This design was run with modified .lib files in place of the original ASAP7 PDK's. Gate delays, capacitances and power were changed (see the excerpt below), so these are not the results of the original ASAP7. The PDK's .lef, .gds and wire RC files are unchanged.

==> src/rtl/isa_pkg.sv <==
// Shared ISA constants: PC/LUT widths, branch condition codes, run-control states,
// the registered-flag bundle and the constant branch-target lookup table.
package isa_pkg;

   localparam int PC_W   = 12;
   localparam int LUT_AW = 4;

   typedef enum logic [2:0] {
      COND_ALWAYS = 3'b000,
      COND_EQ     = 3'b001,
      COND_NE     = 3'b010,
      COND_GT     = 3'b011,
      COND_LT     = 3'b100,
      COND_ZERO   = 3'b101,
      COND_CARRY  = 3'b110,
      COND_NEVER  = 3'b111
   } br_cond_t;

   typedef enum logic [1:0] {
      ST_IDLE = 2'd0,
      ST_ARM  = 2'd1,
      ST_RUN  = 2'd2,
      ST_HALT = 2'd3
   } run_state_t;

   typedef struct packed {
      logic equal;
      logic gt;
      logic lt;
      logic zero;
      logic carry;
   } flags_t;

   // Entry 15 first, entry 0 last; every entry is exactly PC_W bits.
   localparam logic [2**LUT_AW-1:0][PC_W-1:0] BR_LUT = {
      12'hFFE, 12'hC3D, 12'hBEE, 12'hA5A,
      12'h9AB, 12'h800, 12'h7FF, 12'h6D9,
      12'h5C2, 12'h400, 12'h347, 12'h2B0,
      12'h1F4, 12'h03A, 12'h025, 12'h010
   };

endpackage

==> src/rtl/flag_reg.sv <==
// Five registered ALU flags (equal/gt/lt/zero/carry); one-cycle load latency.
// Synchronous clear takes priority over load; otherwise the flags hold.
module flag_reg
   import isa_pkg::*;
(
   input  logic   clk,
   input  logic   reset,
   input  logic   clr,
   input  logic   ld,
   input  flags_t alu_flags,
   output flags_t flags
);

   flags_t flags_d, flags_q;

   always_comb begin
      flags_d = flags_q;
      if (clr) begin
         flags_d = '0;
      end else if (ld) begin
         flags_d = alu_flags;
      end
   end

   always_ff @(posedge clk or negedge reset) begin
      if (!reset) begin
         flags_q <= '0;
      end else begin
         flags_q <= flags_d;
      end
   end

   assign flags = flags_q;

endmodule

==> src/rtl/branch_flag_ctrl.sv <==
// Flag register, branch condition evaluation and run-control FSM feeding the PC.
// jump/target/run/pc_clr/done are combinational, so a branch costs no extra cycle.
module branch_flag_ctrl
   import isa_pkg::*;
(
   input  logic              clk,
   input  logic              reset,
   input  logic              start,
   input  logic              halt_instr,
   input  logic              flag_we,
   input  logic              equal,
   input  logic              gt,
   input  logic              lt,
   input  logic              zero,
   input  logic              c_o,
   input  logic              br_en,
   input  logic [2:0]        br_cond,
   input  logic [LUT_AW-1:0] lut_idx,
   output logic [PC_W-1:0]   target,
   output logic              jump,
   output logic              pc_clr,
   output logic              run,
   output logic              c_i,
   output logic              equalQ,
   output logic              gtQ,
   output logic              ltQ,
   output logic              zeroQ,
   output logic              done
);

   run_state_t state_d, state_q;
   flags_t     alu_flags;
   flags_t     flags;
   logic       cond_true;

   always_comb begin
      state_d = state_q;
      case (state_q)
         ST_IDLE: if (start) state_d = ST_ARM;
         ST_ARM:  if (!start) state_d = ST_RUN;
         // A restart request outranks a halt decoded in the same cycle.
         ST_RUN: begin
            if (start) begin
               state_d = ST_ARM;
            end else if (halt_instr) begin
               state_d = ST_HALT;
            end
         end
         ST_HALT: if (start) state_d = ST_ARM;
         default: state_d = ST_IDLE;
      endcase
   end

   always_ff @(posedge clk or negedge reset) begin
      if (!reset) begin
         state_q <= ST_IDLE;
      end else begin
         state_q <= state_d;
      end
   end

   assign alu_flags = '{equal: equal, gt: gt, lt: lt, zero: zero, carry: c_o};

   flag_reg u_flag_reg (
      .clk       (clk),
      .reset     (reset),
      .clr       (state_q == ST_ARM),
      .ld        (flag_we && (state_q == ST_RUN)),
      .alu_flags (alu_flags),
      .flags     (flags)
   );

   // Conditions look only at registered flags, so a same-cycle flag write is not seen.
   always_comb begin
      cond_true = 1'b0;
      case (br_cond_t'(br_cond))
         COND_ALWAYS: cond_true = 1'b1;
         COND_EQ:     cond_true = flags.equal;
         COND_NE:     cond_true = !flags.equal;
         COND_GT:     cond_true = flags.gt;
         COND_LT:     cond_true = flags.lt;
         COND_ZERO:   cond_true = flags.zero;
         COND_CARRY:  cond_true = flags.carry;
         COND_NEVER:  cond_true = 1'b0;
         default:     cond_true = 1'b0;
      endcase
   end

   assign run    = (state_q == ST_RUN);
   assign pc_clr = (state_q == ST_ARM);
   assign done   = (state_q == ST_HALT);
   assign jump   = run && br_en && cond_true && !halt_instr;
   assign target = BR_LUT[lut_idx];

   assign equalQ = flags.equal;
   assign gtQ    = flags.gt;
   assign ltQ    = flags.lt;
   assign zeroQ  = flags.zero;
   assign c_i    = flags.carry;

endmodule

==> config.mk <==
export PLATFORM = asap7
export DESIGN_NAME = branch_flag_ctrl
export DESIGN_NICKNAME = d
export VERILOG_FILES = /design/src/rtl/isa_pkg.sv /design/src/rtl/flag_reg.sv /design/src/rtl/branch_flag_ctrl.sv
export SDC_FILE = /design/constraint.sdc
export NUM_CORES = 1
export LEC_CHECK = 0
export BUFFER_PORTS_ARGS = -buffer_cell BUFx2_ASAP7_75t_R
export CAP_MARGIN = 20
export CORE_AREA = 1 1 5.9 6.1
export CORNER = TC
export DETAILED_ROUTE_END_ITERATION = 10
export DIE_AREA = 0 0 6.9 7.1
export PLACE_DENSITY_LB_ADDON = 0.12
export SYNTH_ARGS = -nofsm -noshare
export SYNTH_HDL_FRONTEND = slang
export SYNTH_SLANG_ARGS = --single-unit
export TC_NLDM_LIB_FILES = /design/modified/asap7sc7p5t_AO_RVT_TT_nldm_211120.lib /design/modified/asap7sc7p5t_INVBUF_RVT_TT_nldm_220122.lib /design/modified/asap7sc7p5t_OA_RVT_TT_nldm_211120.lib /design/modified/asap7sc7p5t_SIMPLE_RVT_TT_nldm_211120.lib /design/modified/asap7sc7p5t_SEQ_RVT_TT_nldm_220123.lib
==> constraint.sdc <==
# times in ps, capacitances in fF
create_clock -name clk -period 420 [get_ports clk]
set_input_delay 21 -clock clk [delete_from_list [all_inputs] [get_ports clk]]
set_output_delay 21 -clock clk [all_outputs]
set_load 5 [all_outputs]
==> asap7_excerpts/config.mk <==
# From asap7/config.mk (excerpt)
# A value set with ?= is a default, which the design's own settings replace.
export DONT_USE_CELLS          = *x1p*_ASAP7* *xp*_ASAP7*
export DONT_USE_CELLS          += SDF* ICG*
export PLACE_DENSITY ?= 0.60
export MIN_ROUTING_LAYER       ?= M2
export MIN_CLK_ROUTING_LAYER   ?= M4
export MAX_ROUTING_LAYER       ?= M7
==> asap7_excerpts/tech.lef <==
# From asap7/lef/asap7_tech_1x_201209.lef (excerpt)
LAYER M1
  TYPE ROUTING ;
  DIRECTION VERTICAL ;
  PITCH 0.036 ;
  WIDTH 0.018 ;
END M1
LAYER M2
  TYPE ROUTING ;
  DIRECTION HORIZONTAL ;
  WIDTH 0.018 ;
  PITCH 0.045 0.036 ;
END M2
LAYER M3
  TYPE ROUTING ;
  DIRECTION VERTICAL ;
  PITCH 0.036 ;
  WIDTH 0.018 ;
END M3
LAYER M4
  TYPE ROUTING ;
  DIRECTION HORIZONTAL ;
  PITCH 0.048 ;
  WIDTH 0.024 ;
END M4
LAYER M5
  TYPE ROUTING ;
  DIRECTION VERTICAL ;
  PITCH 0.048 ;
  WIDTH 0.024 ;
END M5
LAYER M6
  TYPE ROUTING ;
  DIRECTION HORIZONTAL ;
  PITCH 0.064 ;
  WIDTH 0.032 ;
END M6
LAYER M7
  TYPE ROUTING ;
  DIRECTION VERTICAL ;
  PITCH 0.064 ;
  WIDTH 0.032 ;
  TYPE ROUTING ;
  DIRECTION VERTICAL ;
END M7
# From asap7/lef/asap7sc7p5t_28_R_1x_220121a.lef (excerpt)
SITE asap7sc7p5t
  CLASS CORE ;
  SIZE 0.054 BY 0.270 ;
END asap7sc7p5t
==> asap7_excerpts/setRC.tcl <==
# From asap7/setRC.tcl (excerpt)
# kohm/um and fF/um, for estimates until the routed wires are extracted.
set_layer_rc -layer M2 -resistance 4.62311E-02 -capacitance 1.84542E-01
set_layer_rc -layer M3 -resistance 3.63251E-02 -capacitance 1.53955E-01
set_layer_rc -layer M4 -resistance 2.03083E-02 -capacitance 1.89434E-01
set_layer_rc -layer M5 -resistance 1.93005E-02 -capacitance 1.71593E-01
set_layer_rc -layer M6 -resistance 1.18619E-02 -capacitance 1.76146E-01
set_layer_rc -layer M7 -resistance 1.25311E-02 -capacitance 1.47030E-01
set_wire_rc -signal -resistance 3.23151E-02 -capacitance 1.73323E-01
set_wire_rc -clock -resistance 5.13971E-02 -capacitance 1.44549E-01
==> asap7_excerpts/modified/cells.lib <==
/* modified .lib: these are not the original PDK's values */
/* An excerpt, not the whole library; the values are the modified ones that the flow read. It holds,
   for a selection of cell families, the type with the most total area after synthesis of the first
   run. It also covers part of the worst setup path after synthesis of the first run. Some of that
   path's arcs have their delay table, with only the index points near the path's slews and loads.
   Where several tables fit an arc's edges, the slowest sets its delay; tables that set no delay on
   this path are left out. The other tables are samples, cut to their first index points. Units and
   nominal conditions, the same in each file, are given once. Other cells, attributes and tables are
   omitted. */
/* /design/modified/asap7sc7p5t_AO_RVT_TT_nldm_211120.lib (modified) */
library (asap7sc7p5t_AO_RVT_TT_nldm_211120) {
  delay_model : table_lookup;
  capacitive_load_unit (1,ff);
  leakage_power_unit : "1pW";
  time_unit : "1ps";
  voltage_unit : "1V";
  nom_voltage : 0.7;
  lu_table_template (delay_template_7x7_x1) {
    variable_1 : input_net_transition;
    variable_2 : total_output_net_capacitance;
  }
  power_lut_template (power_template_7x7_x1) {
    variable_1 : input_transition_time;
    variable_2 : total_output_net_capacitance;
  }
  cell (AO22x1_ASAP7_75t_R) {
    area : 0.13122;
    leakage_power () {
      value : 117.352;
    }
    pin (Y) {
      direction : output;
      function : "(A1 * A2) + (B1 * B2)";
      internal_power () {
        related_pin : "B2";
        when : "(!A1 * !A2 * B1)";
        rise_power (power_template_7x7_x1) {
          index_1 ("5, 10, 20");
          index_2 ("0.72, 1.44");
          values ( \
            "0.0632869, 0.0658806", \
            "0.0615612, 0.0638902", \
            "0.0586446, 0.0601776" \
          );
        }
      }
    }
    pin (A1) {
      direction : input;
      capacitance : 0.373286;
      rise_capacitance : 0.373286;
      fall_capacitance : 0.372736;
    }
    pin (A2) {
      direction : input;
      capacitance : 0.408576;
      rise_capacitance : 0.404259;
      fall_capacitance : 0.408576;
    }
    pin (B1) {
      direction : input;
      capacitance : 0.396932;
      rise_capacitance : 0.396932;
      fall_capacitance : 0.391589;
    }
    pin (B2) {
      direction : input;
      capacitance : 0.423442;
      rise_capacitance : 0.423442;
      fall_capacitance : 0.423239;
    }
  }
  cell (AOI21x1_ASAP7_75t_R) {
    area : 0.11664;
    pin (Y) {
      direction : output;
      function : "(!A1 * !B) + (!A2 * !B)";
      timing () {
        related_pin : "B";
        timing_sense : negative_unate;
        timing_type : combinational;
        when : "(A1 * !A2)";
        cell_rise (delay_template_7x7_x1) {
          index_1 ("10, 20");
          index_2 ("1.44, 2.88, 5.76");
          values ( \
            "22.1973, 30.8218, 47.756", \
            "27.0639, 35.5895, 52.5793" \
          );
        }
      }
    }
    pin (A1) {
      direction : input;
      capacitance : 1.11252;
      rise_capacitance : 1.09883;
      fall_capacitance : 1.11252;
    }
    pin (A2) {
      direction : input;
      capacitance : 0.963289;
      rise_capacitance : 0.963289;
      fall_capacitance : 0.962465;
    }
    pin (B) {
      direction : input;
      capacitance : 1.13437;
      rise_capacitance : 1.13437;
      fall_capacitance : 1.1324;
    }
  }
}
/* /design/modified/asap7sc7p5t_INVBUF_RVT_TT_nldm_220122.lib (modified) */
library (asap7sc7p5t_INVBUF_RVT_TT_nldm_211120) {
  lu_table_template (delay_template_7x7_x1) {
    variable_1 : input_net_transition;
    variable_2 : total_output_net_capacitance;
  }
  cell (BUFx2_ASAP7_75t_R) {
    area : 0.0729;
    pin (Y) {
      direction : output;
      function : "A";
      timing () {
        related_pin : "A";
        timing_sense : positive_unate;
        timing_type : combinational;
        cell_rise (delay_template_7x7_x1) {
          index_1 ("10, 20");
          index_2 ("5.76, 11.52");
          values ( \
            "34.3409, 48.265", \
            "38.1575, 52.0783" \
          );
        }
      }
    }
    pin (A) {
      direction : input;
      capacitance : 0.566336;
      rise_capacitance : 0.566336;
      fall_capacitance : 0.566284;
    }
  }
  cell (BUFx3_ASAP7_75t_R) {
    area : 0.08748;
    leakage_power () {
      value : 161.662;
    }
    pin (Y) {
      direction : output;
      function : "A";
    }
    pin (A) {
      direction : input;
      capacitance : 0.667365;
      rise_capacitance : 0.667365;
      fall_capacitance : 0.66734;
    }
  }
  cell (INVx1_ASAP7_75t_R) {
    area : 0.04374;
    leakage_power () {
      value : 48.0893;
    }
    pin (Y) {
      direction : output;
      function : "!A";
      timing () {
        related_pin : "A";
        timing_sense : negative_unate;
        timing_type : combinational;
        cell_fall (delay_template_7x7_x1) {
          index_1 ("10, 20, 40");
          index_2 ("0.72, 1.44, 2.88");
          values ( \
            "8.86997, 11.6835, 17.0623", \
            "11.622, 15.3804, 21.162", \
            "15.2593, 20.496, 28.2707" \
          );
        }
      }
    }
    pin (A) {
      direction : input;
      capacitance : 0.477345;
      rise_capacitance : 0.477345;
      fall_capacitance : 0.477128;
    }
  }
}
/* /design/modified/asap7sc7p5t_OA_RVT_TT_nldm_211120.lib (modified) */
library (asap7sc7p5t_OA_RVT_TT_nldm_211120) {
  lu_table_template (delay_template_7x7_x1) {
    variable_1 : input_net_transition;
    variable_2 : total_output_net_capacitance;
  }
  cell (OA21x2_ASAP7_75t_R) {
    area : 0.10206;
    leakage_power () {
      value : 138.701;
    }
    pin (Y) {
      direction : output;
      function : "(A1 * B) + (A2 * B)";
      timing () {
        related_pin : "A1";
        timing_sense : positive_unate;
        timing_type : combinational;
        cell_rise (delay_template_7x7_x1) {
          index_1 ("5, 10");
          index_2 ("1.44, 2.88");
          values ( \
            "25.2419, 29.6552", \
            "27.0619, 31.4723" \
          );
        }
      }
    }
    pin (A1) {
      direction : input;
      capacitance : 0.471481;
      rise_capacitance : 0.465073;
      fall_capacitance : 0.471481;
    }
    pin (A2) {
      direction : input;
      capacitance : 0.497157;
      rise_capacitance : 0.496335;
      fall_capacitance : 0.497157;
    }
    pin (B) {
      direction : input;
      capacitance : 0.486756;
      rise_capacitance : 0.486756;
      fall_capacitance : 0.480344;
    }
  }
}
/* /design/modified/asap7sc7p5t_SIMPLE_RVT_TT_nldm_211120.lib (modified) */
library (asap7sc7p5t_SIMPLE_RVT_TT_nldm_211120) {
  lu_table_template (delay_template_7x7_x1) {
    variable_1 : input_net_transition;
    variable_2 : total_output_net_capacitance;
  }
  power_lut_template (power_template_7x7_x1) {
    variable_1 : input_transition_time;
    variable_2 : total_output_net_capacitance;
  }
  cell (AND3x1_ASAP7_75t_R) {
    area : 0.08748;
    leakage_power () {
      value : 62.4712;
    }
    pin (Y) {
      direction : output;
      function : "(A * B * C)";
      timing () {
        related_pin : "A";
        timing_sense : positive_unate;
        timing_type : combinational;
        cell_rise (delay_template_7x7_x1) {
          index_1 ("5, 10, 20");
          index_2 ("0.72, 1.44, 2.88");
          values ( \
            "31.5406, 36.9873, 46.302", \
            "33.4066, 38.9213, 48.1291", \
            "37.5337, 42.89, 52.1885" \
          );
        }
      }
      internal_power () {
        related_pin : "C";
        rise_power (power_template_7x7_x1) {
          index_1 ("5, 10");
          index_2 ("0.72, 1.44, 2.88");
          values ( \
            "0.0778813, 0.0812786, 0.0849301", \
            "0.0753203, 0.0785619, 0.0822353" \
          );
        }
      }
    }
    pin (A) {
      direction : input;
      capacitance : 0.477702;
      rise_capacitance : 0.477173;
      fall_capacitance : 0.477702;
    }
    pin (B) {
      direction : input;
      capacitance : 0.447942;
      rise_capacitance : 0.447942;
      fall_capacitance : 0.438292;
    }
    pin (C) {
      direction : input;
      capacitance : 0.447355;
      rise_capacitance : 0.447355;
      fall_capacitance : 0.436814;
    }
  }
  cell (NAND2x1_ASAP7_75t_R) {
    area : 0.08748;
    leakage_power () {
      value : 55.6537;
    }
    pin (Y) {
      direction : output;
      function : "(!A) + (!B)";
      timing () {
        related_pin : "A";
        timing_sense : negative_unate;
        timing_type : combinational;
        cell_rise (delay_template_7x7_x1) {
          index_1 ("5, 10");
          index_2 ("0.72, 1.44, 2.88");
          values ( \
            "11.4148, 14.6754, 21.0351", \
            "13.3018, 16.6694, 23.0078" \
          );
        }
      }
    }
    pin (A) {
      direction : input;
      capacitance : 0.851557;
      rise_capacitance : 0.851557;
      fall_capacitance : 0.820415;
    }
    pin (B) {
      direction : input;
      capacitance : 0.851685;
      rise_capacitance : 0.850405;
      fall_capacitance : 0.851685;
    }
  }
  cell (NOR2x1_ASAP7_75t_R) {
    area : 0.08748;
    leakage_power () {
      value : 86.9866;
    }
    pin (Y) {
      direction : output;
      function : "(!A * !B)";
      timing () {
        related_pin : "A";
        timing_sense : negative_unate;
        timing_type : combinational;
        cell_rise (delay_template_7x7_x1) {
          index_1 ("5, 10");
          index_2 ("0.72, 1.44");
          values ( \
            "10.4457, 13.6034", \
            "12.138, 15.3206" \
          );
        }
      }
    }
    pin (A) {
      direction : input;
      capacitance : 0.801088;
      rise_capacitance : 0.770994;
      fall_capacitance : 0.801088;
    }
    pin (B) {
      direction : input;
      capacitance : 0.813744;
      rise_capacitance : 0.813744;
      fall_capacitance : 0.811768;
    }
  }
  cell (OR2x2_ASAP7_75t_R) {
    area : 0.08748;
    pin (Y) {
      direction : output;
      function : "(A) + (B)";
      timing () {
        related_pin : "A";
        timing_sense : positive_unate;
        timing_type : combinational;
        cell_fall (delay_template_7x7_x1) {
          index_1 ("10, 20");
          index_2 ("1.44, 2.88");
          values ( \
            "21.4599, 24.4383", \
            "23.7244, 26.7047" \
          );
        }
      }
    }
    pin (A) {
      direction : input;
      capacitance : 0.526986;
      rise_capacitance : 0.515276;
      fall_capacitance : 0.526986;
    }
    pin (B) {
      direction : input;
      capacitance : 0.541595;
      rise_capacitance : 0.541595;
      fall_capacitance : 0.540341;
    }
  }
  cell (OR3x1_ASAP7_75t_R) {
    area : 0.08748;
    leakage_power () {
      value : 62.2355;
    }
    pin (Y) {
      direction : output;
      function : "(A) + (B) + (C)";
    }
    pin (A) {
      direction : input;
      capacitance : 0.615169;
      rise_capacitance : 0.615169;
      fall_capacitance : 0.612988;
    }
    pin (B) {
      direction : input;
      capacitance : 0.575184;
      rise_capacitance : 0.563413;
      fall_capacitance : 0.575184;
    }
    pin (C) {
      direction : input;
      capacitance : 0.575482;
      rise_capacitance : 0.562612;
      fall_capacitance : 0.575482;
    }
  }
  cell (TIEHIx1_ASAP7_75t_R) {
    area : 0.04374;
    leakage_power () {
      value : 0.78915;
    }
    pin (H) {
      direction : output;
      function : "1";
    }
  }
  cell (XNOR2x2_ASAP7_75t_R) {
    area : 0.16038;
    leakage_power () {
      value : 312.229;
    }
    pin (Y) {
      direction : output;
      function : "(A * B) + (!A * !B)";
      timing () {
        related_pin : "A";
        timing_sense : positive_unate;
        timing_type : combinational;
        when : "B";
        cell_rise (delay_template_7x7_x1) {
          index_1 ("5, 10");
          index_2 ("1.44, 2.88");
          values ( \
            "24.802, 28.9877", \
            "26.1096, 30.2948" \
          );
        }
      }
    }
    pin (A) {
      direction : input;
      capacitance : 0.758671;
      rise_capacitance : 0.755347;
      fall_capacitance : 0.758671;
    }
    pin (B) {
      direction : input;
      capacitance : 0.733471;
      rise_capacitance : 0.733471;
      fall_capacitance : 0.651901;
    }
  }
}
/* /design/modified/asap7sc7p5t_SEQ_RVT_TT_nldm_220123.lib (modified) */
library (asap7sc7p5t_SEQ_RVT_TT_nldm_220123) {
  lu_table_template (delay_template_7x7) {
    variable_1 : input_net_transition;
    variable_2 : total_output_net_capacitance;
  }
  power_lut_template (passive_power_template_7x1) {
    variable_1 : input_transition_time;
  }
  cell (DFFASRHQNx1_ASAP7_75t_R) {
    area : 0.37908;
    leakage_power () {
      value : 320.296;
    }
    pin (QN) {
      direction : output;
      function : "IQN";
      timing () {
        related_pin : "CLK";
        timing_sense : non_unate;
        timing_type : rising_edge;
        cell_rise (delay_template_7x7) {
          index_1 ("5, 10");
          index_2 ("0.72, 1.44, 2.88");
          values ( \
            "46.6703, 51.3901, 59.1515", \
            "48.2397, 52.958, 60.7247" \
          );
        }
      }
    }
    pin (CLK) {
      direction : input;
      capacitance : 0.36569;
      rise_capacitance : 0.36569;
      fall_capacitance : 0.364266;
      internal_power () {
        when : "(!D * !RESETN * !SETN * !QN)";
        rise_power (passive_power_template_7x1) {
          index_1 ("5, 10");
          values ( \
            "0.170889, 0.169029" \
          );
        }
      }
    }
    pin (D) {
      direction : input;
      capacitance : 0.443726;
      rise_capacitance : 0.443726;
      fall_capacitance : 0.441416;
    }
    pin (RESETN) {
      direction : input;
      capacitance : 0.584434;
      rise_capacitance : 0.584434;
      fall_capacitance : 0.582486;
    }
    pin (SETN) {
      direction : input;
      capacitance : 0.852766;
      rise_capacitance : 0.85102;
      fall_capacitance : 0.852766;
    }
    ff (IQN,IQNN) {
      clear : "!SETN";
      clocked_on : "CLK";
      next_state : "!D";
      preset : "!RESETN";
    }
  }
}
Results with the modified .lib:
**Word-level counts from Yosys, hierarchy flattened**

Memory sizes are Yosys's and may differ from the RTL's.
Index checks and enable logic that the tools add are counted.

- Multiplexer cells: 9
- Reduce and logical (&&, ||, !) cells: 11
- Order comparisons: 1
- Eq/ne operators: 13

Operators by type and width:

| kind | count |
|---|---|
| 3-bit == test, second input constant | 4 |
| 12-bit two-way mux | 1 |
| 5-bit two-way mux | 2 |
| 2-bit two-way mux | 4 |
| 1-bit case mux with 8 select lines | 1 |
| 3-bit by 2-bit == test with 1-bit output, second input constant | 2 |
| 2-bit case mux with 3 select lines | 1 |
| 4-bit by 5-bit less-than comparator with 1-bit output, second input constant | 1 |
| 2-bit == test, second input constant | 2 |
| 1-bit logical AND | 4 |
| 3-bit by 1-bit == test with 1-bit output, second input constant | 1 |
| 3-bit zero test | 1 |
| 3-bit inequality test, second input constant | 1 |
| 3-bit AND reduction | 1 |
| 2-bit by 1-bit == test with 1-bit output, second input constant | 1 |
| 1-bit zero test | 2 |
| 2-bit zero test | 1 |
| 2-bit by 1-bit inequality test with 1-bit output, second input constant | 1 |
| 2-bit inequality test, second input constant | 1 |
| 2-bit nonzero test | 1 |
| 2-bit OR reduction | 1 |

- Bits in read-only memories: 192
- Memories kept: 1
- Output and inout port bits: 21
- Register bits after elaboration: 7
- Bits of input ports: 18

Memory list:

| name | depth | width | rd ports | clocked after memory_dff | wr ports | line | source |
|---|---|---|---|---|---|---|---|
| (no name shown) | 16 | 12 | 1 | 0 | 0 | branch_flag_ctrl.sv:93 | `assign target = BR_LUT[lut_idx];` |

**Longest topological paths before layout**

Gate-level depths: netlist of the first run.

- Depth in word-level cells: 4
- Mapped depth: 5
- Depth with buffers taken out: 4

**Modules after synthesis**

Synthesis of the first run repeated with hierarchy kept, for this count alone.

- Cells, all modules: 92
- Area total of the unflattened synthesis: 10.206 um^2

Modules (own cells, without submodules):

| module | area each (um^2) | cells an instance | times used |
|---|---|---|---|
| branch_flag_ctrl | 6.371 | 64 | 1 |
| flag_reg | 3.835 | 28 | 1 |

**Least setup slack after synthesis of the first run**

No wires, ideal clock.

- Path type: flip-flop to output port
- Start point: register state_q[0]
- End point: output port jump
- Buffers on the path: 1
- Data required time: 399.0 ps
- Cell stages (with the launch flop): 6
- Slack: 208.0 ps
- Arrival: 191.0 ps
- Cells stage by stage: DFFASRHQNx1 BUFx2 INVx1 OR2x2 OR3x1 AOI21x1

- Cells in the longest elaborated chain, start to end: 4

Ends and longest elaborated chain:

| what | line | source |
|---|---|---|
| start, declared | branch_flag_ctrl.sv:31 | `run_state_t state_d, state_q;` |
| start signal, assigned | branch_flag_ctrl.sv:58 | `state_q <= state_d;` |
| 2-bit == test | branch_flag_ctrl.sv:89 | `assign run = (state_q == ST_RUN);` |
| 1-bit logical AND (3 in a row) | branch_flag_ctrl.sv:92 | `assign jump = run && br_en && cond_true && !halt_instr;` |
| end, declared | branch_flag_ctrl.sv:20 | `output logic jump,` |

Every way passes these cells.

**Final worst setup path of the first run**

Same ends and word-level chain as after synthesis.

**The excerpt's cells in the synthesized netlist of the first run**

Cells by type:

| cell type | count | total area (um^2) |
|---|---|---|
| DFFASRHQNx1 | 7 | 2.654 |
| AO22x1 | 10 | 1.312 |
| AND3x1 | 6 | 0.525 |
| INVx1 | 11 | 0.481 |
| AOI21x1 | 4 | 0.467 |
| NOR2x1 | 5 | 0.437 |
| OA21x2 | 3 | 0.306 |
| OR3x1 | 3 | 0.262 |
| BUFx3 | 2 | 0.175 |
| OR2x2 | 2 | 0.175 |
| XNOR2x2 | 1 | 0.160 |
| NAND2x1 | 1 | 0.087 |
| BUFx2 | 1 | 0.073 |
| TIEHIx1 | 1 | 0.044 |
| other types (12) | 30 | 3.018 |
| total | 87 | 10.177 |

**Slew, load and delay along the worst setup path after synthesis of the first run**

No wires, ideal clock.

- Path type: flip-flop to output port
- Launch clock arrival: 0.0 ps

Arc by arc:

| cell type | timing arc | edge in and out | input transition (ps) | fanout | output load (fF) | cell delay (ps) | arrival at the output (ps) |
|---|---|---|---|---|---|---|---|
| DFFASRHQNx1 | CLK to QN | rise to rise | 0.0 | 1 | 0.57 | 44.1 | 44.1 |
| BUFx2 | A to Y | rise to rise | 16.0 | 10 | 5.85 | 36.8 | 80.9 |
| INVx1 | A to Y | rise to fall | 35.5 | 2 | 0.95 | 16.0 | 96.9 |
| OR2x2 | A to Y | fall to fall | 17.3 | 2 | 1.15 | 22.5 | 119.4 |
| OR3x1 | C to Y | fall to fall | 8.9 | 1 | 1.13 | 26.9 | 146.3 |
| AOI21x1 | B to Y | fall to rise | 12.9 | 1 | 5.00 | 44.7 | 191.0 |

- Arrival: 191.0 ps
- Data required time: 399.0 ps
- Slack: 208.0 ps

Results with the modified .lib:
==> impl_metrics.py, run 1 <==
metrics = {
    "run_status": {
        "status": "finished clean",
    },
    "yosys": {
        "yosys.area.top_type": "DFFASRHQNx1",
        "synth.avg_cell_area_um2": 0.117,
        "synth_area_um2": 10.2,
        "synth_top_area_share_pct": 26.1,
        "netlist_instances": 87,
        "synth_seq_cells": 7,
        "yosys_warnings": 1,
        "synth_area_leaders": "DFFASRHQNx1 (26%), AO22x1 (13%), AO21x1 (10%)",
        "ys_seq_area_share_pct": 26.1,
        "ys_types": 26,
    },
    "drt": {
        "drt_wl_total_um": 236,
        "drt_iter0_drc": 8,
        "drc": 0,
        "routed-via-count": 967,
        "final_antenna_net_count": 0,
        "drt-vias-per-instance": 5.69,
        "avgRoutedWirePerCell_um": 1.39,
        "first_pass_iters": 2,
    },
    "finish": {
        "final_common_cell": "BUFx2",
        "layout_common_cells": "BUFx2 (44), INVx1 (12), AO21x1 (12), AO22x1 (10)",
        "diodes": 0,
        "fin_nets": 153,
        "syn_to_final_growth_pct": 41.0,
        "stdcell_area_um2": 14.3,
        "drive_gt1_share_pct": 47.8,
    },
    "clock_network": {
        "cts_sinks": 7,
        "cts_setup_buffers": 0,
        "cts_buffers": 3,
        "cts_tree": "done",
        "cts_root_buffer": "BUFx2",
        "clockBufferDepth": 2,
        "clkLatencyLatePin_ps": 45,
        "postCtsResizedCells": 0,
        "postCtsHoldBufs": 3,
        "cts_max_level": 1,
        "clk_pin_slew_ps": 16,
    },
    "die": {
        "boundaryPins": 39,
        "core_area_um2": 23.6,
        "die_h_um": 7.10,
        "dieArea_um2": 49.0,
        "start_util_pct": 43.1,
        "num_rows": 18,
        "die_x_um": 6.90,
    },
    "place": {
        "preCtsSetupSlack_ps": 175,
        "place_area_um2": 13.9,
        "finalWeightedCongestion": 0.499,
        "dpl.hpwl_um": 194,
        "port_buffers": 38,
    },
    "grt": {
        "grt_max_degree": 12,
        "grt_pass1_wl_um": 396,
        "grt_use_total_pct": 6.13,
        "grt.overflow.total": 0,
        "grt_pass1_vias": 954,
    },
    "timing": {
        "tightest_slew_ps": 83.0,
        "final-setup-viol-count": 0,
        "fin_ws_ps": 136,
        "fin_crit_sh_pct": 67.7,
        "maxSlewViolCount": 0,
        "max_freq_ghz": 3.52,
        "maxSlewHeadroom_pct": 74.1,
        "hold_viol": 0,
        "fin_setup_tns_ps": 0,
        "post-route-min-period_ps": 284,
        "rsz0062_at_grt": "no",
        "skew_ps": 2.19,
    },
    "power_and_ir_drop": {
        "powerDensity_nw_per_um2": 3380,
        "power.total_w": 0.0000485,
        "leakage_nw": 8.92,
        "ir_drop_v": 0.00124,
    },
    "run": {
        "cap_violations": 0,
    },
    "worst_hold_path": {
        "hp-class": "input pin to flip-flop",
        "whs_path_depth": 3,
    },
    "setup_path": {
        "critPathRequiredTime_ps": 399,
        "critical_path_arrival_ps": 263,
        "crit_path_max_fanout": 10,
        "reg2reg_depth": 4,
        "worstSetupPathType": "flip-flop to output port",
        "worstSetupStartpointType": "flip-flop",
        "cp-end-kind": "output port",
    },
}
worst paths after layout:
check                           startpoint             endpoint  slack (ps)
worst max-delay path            state_q[0]                 jump         136
worst min-delay path                 start           state_q[1]          13
worst max register to register  state_q[1]  u_flag_reg.flags[4]         174
worst min register to register  state_q[0]           state_q[1]          81
max in group asynchronous            reset  u_flag_reg.flags[3]         391
min in group asynchronous            reset           state_q[1]          14
power by group:
part / total, W / leakage [nW] / switching, W / internal [W]
Combinational: 0.0000266 / 7.52 / 0.0000181 / 0.00000851
Sequential: 0.0000113 / 1.21 / 0.00000185 / 0.00000941
Clock: 0.0000106 / 0.186 / 0.00000634 / 0.00000428
Total: 0.0000485 / 8.92 / 0.0000263 / 0.0000222
logic make-up (layout without fill, tap and decap cells):
kind of cell,Yosys count,count (layout),share of synthesized area (%)
xor+xnor,1,1,1.58
buf+inv,19,60,11.2
simple gates,24,24,22.1
compound gates,35,35,38.7
flops,7,7,26.1
other cells,1,7,0.430
cells in the mapped netlist:
library cell  count
AO21x1           12
INVx1            11
AO22x1           10
DFFASRHQNx1       7
AND3x1            6
NOR2x1            5
AOI21x1           4
AND2x2            3
INVx2             3
OA21x2            3
OR3x1             3
AND2x4            2
BUFx3             2
OA211x2           2
OR2x2             2
OR4x1             2
AO21x2            1
AO22x2            1
AOI211x1          1
BUFx2             1
BUFx6f            1
INVx4             1
NAND2x1           1
OA22x2            1
TIEHIx1           1
XNOR2x2           1
routing by layer:
metal	vias up	wire length, µm	GRT usage [%]
M5	0	13	2.55
M2	486	92	13.6
M1	390	-	-
M6	0	0	0
M4	20	22	2.50
M7	-	0	0
M3	71	107	11.5
state kept, by name, indices dropped and copies added, names as in the netlist:
register,cells
state_q,2
u_flag_reg.flags,5
critical path, cell delays in order (launching register included):
cell and delay [ps]:
DFFASRHQNx1 80, INVx1 22, OR2x2 24, OR3x1 29, AOI21x1 22, BUFx2 38
cell type report:
type,count,area [µm²]
clock buffers,3,0.219
clock inverters,1,0.0437
fillers,146,9.27
inverters,15,0.744
multi-input cells,60,6.34
flip-flops and latches,7,2.65
well taps,36,1.05
tie cells,7,0.306
repair buffers,41,2.99
metrics by stage:
step	utilization, %	cells	hold slack [ps]
finish	60.7	170	13.0
global route	60.7	170	11.2
CTS	60.7	170	12.1
detailed placement	58.7	163	25.6
global placement	58.7	163	25.3
floorplan	-	93	1.74
No activity file was read; power rests on OpenSTA's default activity.
==> run 2, diff against run 1 <==
--- a/config.mk
+++ b/config.mk
@@ -5,12 +5,13 @@
 export SDC_FILE = /design/constraint.sdc
 export NUM_CORES = 1
 export LEC_CHECK = 0
+export ABC_AREA = 1
 export BUFFER_PORTS_ARGS = -buffer_cell BUFx2_ASAP7_75t_R
 export CAP_MARGIN = 20
-export CORE_AREA = 1 1 5.9 6.1
+export CORE_AREA = 1 1 6.1 6.3
 export CORNER = TC
 export DETAILED_ROUTE_END_ITERATION = 10
-export DIE_AREA = 0 0 6.9 7.1
+export DIE_AREA = 0 0 7.1 7.3
 export PLACE_DENSITY_LB_ADDON = 0.12
 export SYNTH_ARGS = -nofsm -noshare
 export SYNTH_HDL_FRONTEND = slang
==> constraint.sdc (replaced) <==
# times in ps, capacitances in fF
create_clock -name clk -period 230 [get_ports clk]
set_input_delay 11.5 -clock clk [delete_from_list [all_inputs] [get_ports clk]]
set_output_delay 11.5 -clock clk [all_outputs]
set_load 5 [all_outputs]
Results with the modified .lib:
==> run 2 against run 1 <==
Non-clock buffer count is 6 higher. Area after synthesis is 4.0% higher. Via count is 4.8% lower. Register-to-register slack worse by 150 ps. Clock skew is 0.50 ps higher. Routed wire length is 13% lower. Cell area is 7.5% higher. Core utilization is 0.87 points lower. Flip-flop and latch count stayed put. Total power is 93% higher. Count of clock-buffer cells in the layout stayed put. Critical path type unchanged. Largest power group unchanged.
==> impl_metrics.py, run 2 <==
metrics = {
    "yosys": {
        "ys_seq_area_share_pct": 25.1,
        "yosys_warnings": 1,
        "ys.flop_type": "DFFASRHQNx1",
        "synth_area_leaders": "DFFASRHQNx1 (25%), NOR2x1 (17%), NAND2x1 (13%)",
        "async_flop_share_pct": 100,
        "netlist_instances": 95,
        "synth_seq_cells": 7,
        "ys_types": 22,
        "yosysMostFrequentCell": "NOR2x1",
        "synth.avg_cell_area_um2": 0.111,
        "synth_area_um2": 10.6,
        "synth_top_area_share_pct": 25.1,
        "synth_top_cells_by_count": "NOR2x1 (21), NAND2x1 (16), INVx1 (12), OAI21x1 (12), DFFASRHQNx1 (7)",
        "yosys.area.top_type": "DFFASRHQNx1",
    },
    "clock_network": {
        "cts_buffers": 3,
        "clockBufferDepth": 2,
        "clk_pin_slew_ps": 17,
        "clkLatencyLatePin_ps": 45,
        "cts_sinks": 7,
        "cts_tree": "done",
        "cts_root_buffer": "BUFx2",
        "cts_max_level": 1,
    },
    "power_and_ir_drop": {
        "internal_power_w": 0.0000406,
        "leakage_nw": 9.51,
        "power.net_switching_w": 0.0000527,
        "p_sw_share_pct": 56.5,
        "clockPowerShare_pct": 21.1,
        "p_seq_share_pct": 22.3,
        "ir_drop_v": 0.00216,
        "powerDensity_nw_per_um2": 6050,
        "combPwrFrac_pct": 56.5,
    },
    "place": {
        "dpl.hpwl_um": 185,
        "place_area_um2": 14.5,
        "port_buffers": 38,
        "finalWeightedCongestion": 0.495,
        "dp_cells": 174,
    },
    "setup_path": {
        "critical_path_arrival_ps": 216,
        "worstSetupStartpointType": "flip-flop",
        "cp-endpoint": "jump",
        "r2r_slack_ps": 26,
        "crit_path_max_fanout": 3,
        "reg2reg_depth": 4,
        "r2r-start": "state_q[0]",
        "critPathRequiredTime_ps": 219,
        "worstSetupPathType": "flip-flop to output port",
        "path_cells": "INVx2 -> NOR2x1 -> NOR2x1 -> NOR2x1 -> NOR2x1 -> NOR2x1 -> BUFx3",
        "timing.rr.end": "u_flag_reg.flags[3]",
        "critPathLaunch": "u_flag_reg.flags[4]",
        "cp-end-kind": "output port",
        "critPathMaxStageDelay_ps": 63,
        "cpMaxStageDelayCell": "DFFASRHQNx1",
        "crit_top_cell": "NOR2x1",
    },
    "die": {
        "core_area_um2": 25.8,
        "dieArea_um2": 51.8,
        "start_util_pct": 41.1,
        "num_rows": 19,
        "die_x_um": 7.10,
        "die_h_um": 7.30,
        "boundaryPins": 39,
    },
    "finish": {
        "final_common_cell": "BUFx2",
        "syn_to_final_growth_pct": 45.7,
        "stdcell_area_um2": 15.4,
        "diodes": 0,
        "drive_gt1_share_pct": 44.3,
        "fin_nets": 168,
        "final_util_pct": 59.9,
        "stdcell_count": 187,
        "layout_common_cells": "BUFx2 (48), NOR2x1 (21), NAND2x1 (16), INVx1 (12), OAI21x1 (12)",
        "largest_reg_flops": 5,
    },
    "drt": {
        "drt_wl_total_um": 206,
        "drt-vias-per-instance": 4.93,
        "first_pass_iters": 2,
        "routed-via-count": 921,
        "routed-wl-m4_um": 20,
        "drt_iter0_drc": 5,
        "drc": 0,
        "final_antenna_net_count": 0,
        "m3_length_um": 87,
        "wl_m2_um": 82,
        "avgRoutedWirePerCell_um": 1.10,
    },
    "timing": {
        "fin_setup_tns_ps": 0,
        "skew_ps": 2.70,
        "maxSlewHeadroom_pct": 81.5,
        "fin_crit_sh_pct": 98.7,
        "tightest_slew_ps": 59.1,
        "max_freq_ghz": 4.41,
        "maxSlewViolCount": 0,
        "post-route-min-period_ps": 227,
        "final-setup-viol-count": 0,
        "whs_ps": 3.00,
        "hold_viol": 0,
        "rsz0062_at_grt": "yes",
    },
    "grt": {
        "grt_use_total_pct": 5.28,
        "grt_pass1_vias": 963,
        "grt_pass1_wl_um": 354,
        "grt_max_degree": 9,
        "grt.overflow.total": 0,
    },
    "run_status": {
        "status": "finished clean",
    },
    "run": {
        "cap_violations": 0,
    },
    "worst_hold_path": {
        "hp-class": "input pin to flip-flop",
    },
}
run 2: cell type report:
type / instances / area [µm²]
Clock buffer: 3 / 0.219
Clock inverter: 1 / 0.0437
Fill cell: 174 / 10.3
Inverter: 16 / 0.816
Multi-Input combinational cell: 68 / 6.82
Sequential cell: 7 / 2.65
Tap cell: 38 / 1.11
Tie cell: 7 / 0.306
Timing Repair Buffer: 47 / 3.46
run 2: worst min path at each step:
stage           from             endpoint  slack (ps)  cells after the start
3_3_place_gp   reset           state_q[0]          15                      1
3_5_place_dp   reset  u_flag_reg.flags[1]          16                      1
2_1_floorplan  reset           state_q[0]          -8                      0
6_report       start           state_q[1]           3                      3
4_1_cts        start           state_q[1]           2                      3
5_1_grt        start           state_q[1]           1                      3
run 2: worst max-delay path, delay by kind of cell, from the launching register on:
family	cells	cell delay, ps
flip-flops	1	63
AND/OR/NAND/NOR	5	62
buffers and inverters	2	45
run 2: what timing repair did:
item	4_1_cts	5_1_grt
hold buffers	8	0
hold endpoints to repair	14	0
setup buffers	1	0
resized for setup	2	0
cloned	0	0
pin swaps	3	0
setup endpoints to repair	1	1
run 2: kinds of logic (layout without fill, tap and decap cells):
group	Yosys count	after routing	share of synthesized area, %
xor+xnor	1	1	1.52
other cells	1	7	0.413
compound gates	20	20	21.6
flops	7	7	25.1
buf+inv	19	67	10.1
simple gates	47	47	41.3
run 2: metrics by stage:
stage	setup slack [ps]	power, W
6_report	3.00	0.0000933
5_1_grt	-9.23	0.0000984
4_1_cts	0.450	0.0000946
3_5_place_dp	25.0	0.0000727
3_3_place_gp	28.0	0.0000723
2_1_floorplan	16.1	0.0000597
run 2: layer usage:
layer	vias to the layer above	track usage (%)	part of all wire, %
M7	-	0	0
M3	49	10.1	42
M1	391	-	-
M5	0	2.48	7.8
M4	19	2.84	9.7
M2	462	10.6	40
M6	0	0	0
run 2: power groups by stage:
| stage | clock, W | sequential, W | combinational [W] |
|---|---|---|---|
| CTS | 0.0000203 | 0.0000209 | 0.0000534 |
| global placement | 0 | 0.0000211 | 0.0000512 |
| floorplan | 0 | 0.0000208 | 0.0000388 |
| finish | 0.0000197 | 0.0000209 | 0.0000528 |
| global route | 0.0000216 | 0.0000210 | 0.0000557 |
| detailed placement | 0 | 0.0000212 | 0.0000515 |
==> run 3, diff against run 2 <==
--- a/config.mk
+++ b/config.mk
@@ -12,6 +12,7 @@
 export CORNER = TC
 export DETAILED_ROUTE_END_ITERATION = 10
 export DIE_AREA = 0 0 7.1 7.3
+export HOLD_SLACK_MARGIN = 5.0
 export PLACE_DENSITY_LB_ADDON = 0.12
 export SYNTH_ARGS = -nofsm -noshare
 export SYNTH_HDL_FRONTEND = slang
Results with the modified .lib:
==> run 3 against run 2 <==
Global-route usage about the same. Sequential power about the same. Via count up 0.76%. Total power up 0.47%. Maximum frequency about the same.
==> impl_metrics.py, run 3 (synthesized netlist as in run 2, its figures left out) <==
metrics = {
    "drt": {
        "drc": 0,
        "drt_iter0_drc": 5,
        "first_pass_iters": 2,
        "avgRoutedWirePerCell_um": 1.09,
        "routed-via-count": 928,
        "drt-vias-per-instance": 4.91,
        "routed-wl-m4_um": 21,
        "final_antenna_net_count": 0,
        "m3_length_um": 88,
        "wl_m2_um": 80,
        "drt_wl_total_um": 206,
    },
    "setup_path": {
        "worstSetupPathType": "flip-flop to output port",
        "crit_buf_inv": 2,
        "crit_top_cell": "NOR2x1",
        "r2r_slack_ps": 26,
        "crit_cells": 7,
        "crit_path_max_fanout": 3,
        "cp-end-kind": "output port",
        "critical_path_arrival_ps": 215,
        "critPathRequiredTime_ps": 219,
        "reg2reg_depth": 4,
        "cpMaxStageDelayCell": "DFFASRHQNx1",
        "critPathMaxStageDelay_ps": 63,
        "path_cells": "INVx2 -> NOR2x1 -> NOR2x1 -> NOR2x1 -> NOR2x1 -> NOR2x1 -> BUFx3",
        "critPathTopFamily": "flip-flops",
        "worstSetupStartpointType": "flip-flop",
    },
    "finish": {
        "fill_cells": 176,
        "drive_gt1_share_pct": 45.0,
        "diodes": 0,
        "layout_common_cells": "BUFx2 (50), NOR2x1 (21), NAND2x1 (16), INVx1 (12), OAI21x1 (12)",
        "final_util_pct": 60.4,
        "stdcell_area_um2": 15.6,
        "multiInputGateArea_um2": 6.82,
        "syn_to_final_growth_pct": 47.1,
        "stdcell_count": 189,
        "largest_reg_flops": 5,
        "layout.area.seq_um2": 2.65,
        "final_common_cell": "BUFx2",
        "fin_nets": 170,
    },
    "timing": {
        "final-setup-viol-count": 0,
        "skew_ps": 2.49,
        "hold_viol": 0,
        "fin_setup_tns_ps": 0,
        "rsz0062_at_grt": "yes",
        "fin_crit_sh_pct": 98.6,
        "maxSlewViolCount": 0,
        "maxSlewHeadroom_pct": 81.6,
        "max_freq_ghz": 4.41,
        "post-route-min-period_ps": 227,
        "tightest_slew_ps": 59.0,
    },
    "clock_network": {
        "cts_sinks": 7,
        "cts_buffers": 3,
        "clockBufferDepth": 2,
        "cts_root_buffer": "BUFx2",
        "clk_pin_slew_ps": 17,
        "cts_tree": "done",
        "cts_max_level": 1,
        "clkLatencyLatePin_ps": 45,
    },
    "worst_hold_path": {
        "whs_path_depth": 4,
        "hp-class": "input pin to flip-flop",
    },
    "die": {
        "num_rows": 19,
        "die_x_um": 7.10,
        "start_util_pct": 41.1,
        "core_area_um2": 25.8,
        "die_h_um": 7.30,
        "dieArea_um2": 51.8,
        "boundaryPins": 39,
    },
    "grt": {
        "grt_max_degree": 9,
        "grt.overflow.total": 0,
        "grt_pass1_wl_um": 356,
        "grt_use_total_pct": 5.29,
        "grt_pass1_vias": 964,
    },
    "place": {
        "port_buffers": 38,
        "dpl.hpwl_um": 185,
        "dp_cells": 174,
        "finalWeightedCongestion": 0.495,
        "place_area_um2": 14.5,
    },
    "run_status": {
        "status": "finished clean",
    },
    "power_and_ir_drop": {
        "ir_drop_v": 0.00217,
        "leakage_nw": 9.61,
        "powerDensity_nw_per_um2": 6020,
        "power.total_w": 0.0000938,
    },
    "run": {
        "cap_violations": 0,
    },
}
[run 3: changes by cell type in the layout (fill, tap and decap cells not counted), sizes merged]
cell	previous run	this run
BUF	50	52
[run 3: metal layers]
layer | share of wire [%] | global-route usage [%]
M2 | 39 | 10.7
M3 | 43 | 10.3
M4 | 10 | 2.76
M5 | 7.3 | 2.31
M6 | 0 | 0
M7 | 0 | 0
[run 3: worst register-to-register path, stage delays in order (launching register included)]
cell	delay, ps
DFFASRHQNx1	77
INVx3	20
NOR2x2	14
AO21x2	55
OAI21x1	19
[run 3: power breakdown]
group,switching (W),leakage (nW),internal [W]
sequential,0.00000353,1.22,0.0000173
clock,0.0000119,0.186,0.00000783
combinational,0.0000375,8.21,0.0000157
total,0.0000529,9.61,0.0000409
[run 3: worst paths after layout]
path	start	end
max in group asynchronous	reset	u_flag_reg.flags[3]
max	u_flag_reg.flags[4]	jump
min in group asynchronous	reset	state_q[0]
max reg2reg	state_q[1]	u_flag_reg.flags[3]
min reg2reg	u_flag_reg.flags[0]	u_flag_reg.flags[0]
min	c_o	u_flag_reg.flags[0]
[run 3: layout make-up]
| cell class | instances | area share, % |
|---|---|---|
| flip-flops and latches | 7 | 17.0 |
| inverters | 16 | 5.24 |
| well taps | 38 | 7.12 |
| repair buffers | 49 | 23.1 |
| multi-input cells | 68 | 43.8 |
| tie cells | 7 | 1.97 |
| clock inverters | 1 | 0.281 |
| clock buffers | 3 | 1.40 |
[run 3: stage by stage]
stage,setup slack (ps),hold slack (ps)
floorplan,16.1,-7.76
global placement,28.0,15.5
detailed placement,25.0,16.1
CTS,0.450,15.5
global route,-9.10,15.8
finish,3.17,16.0
[run 3: repair_timing]
| action | in CTS | in global routing |
|---|---|---|
| resized for setup | 2 | 0 |
| hold buffers | 10 | 0 |
| pin swaps | 3 | 0 |
| setup endpoints to repair | 1 | 1 |
| hold endpoints to repair | 14 | 0 |
| setup buffers | 1 | 0 |
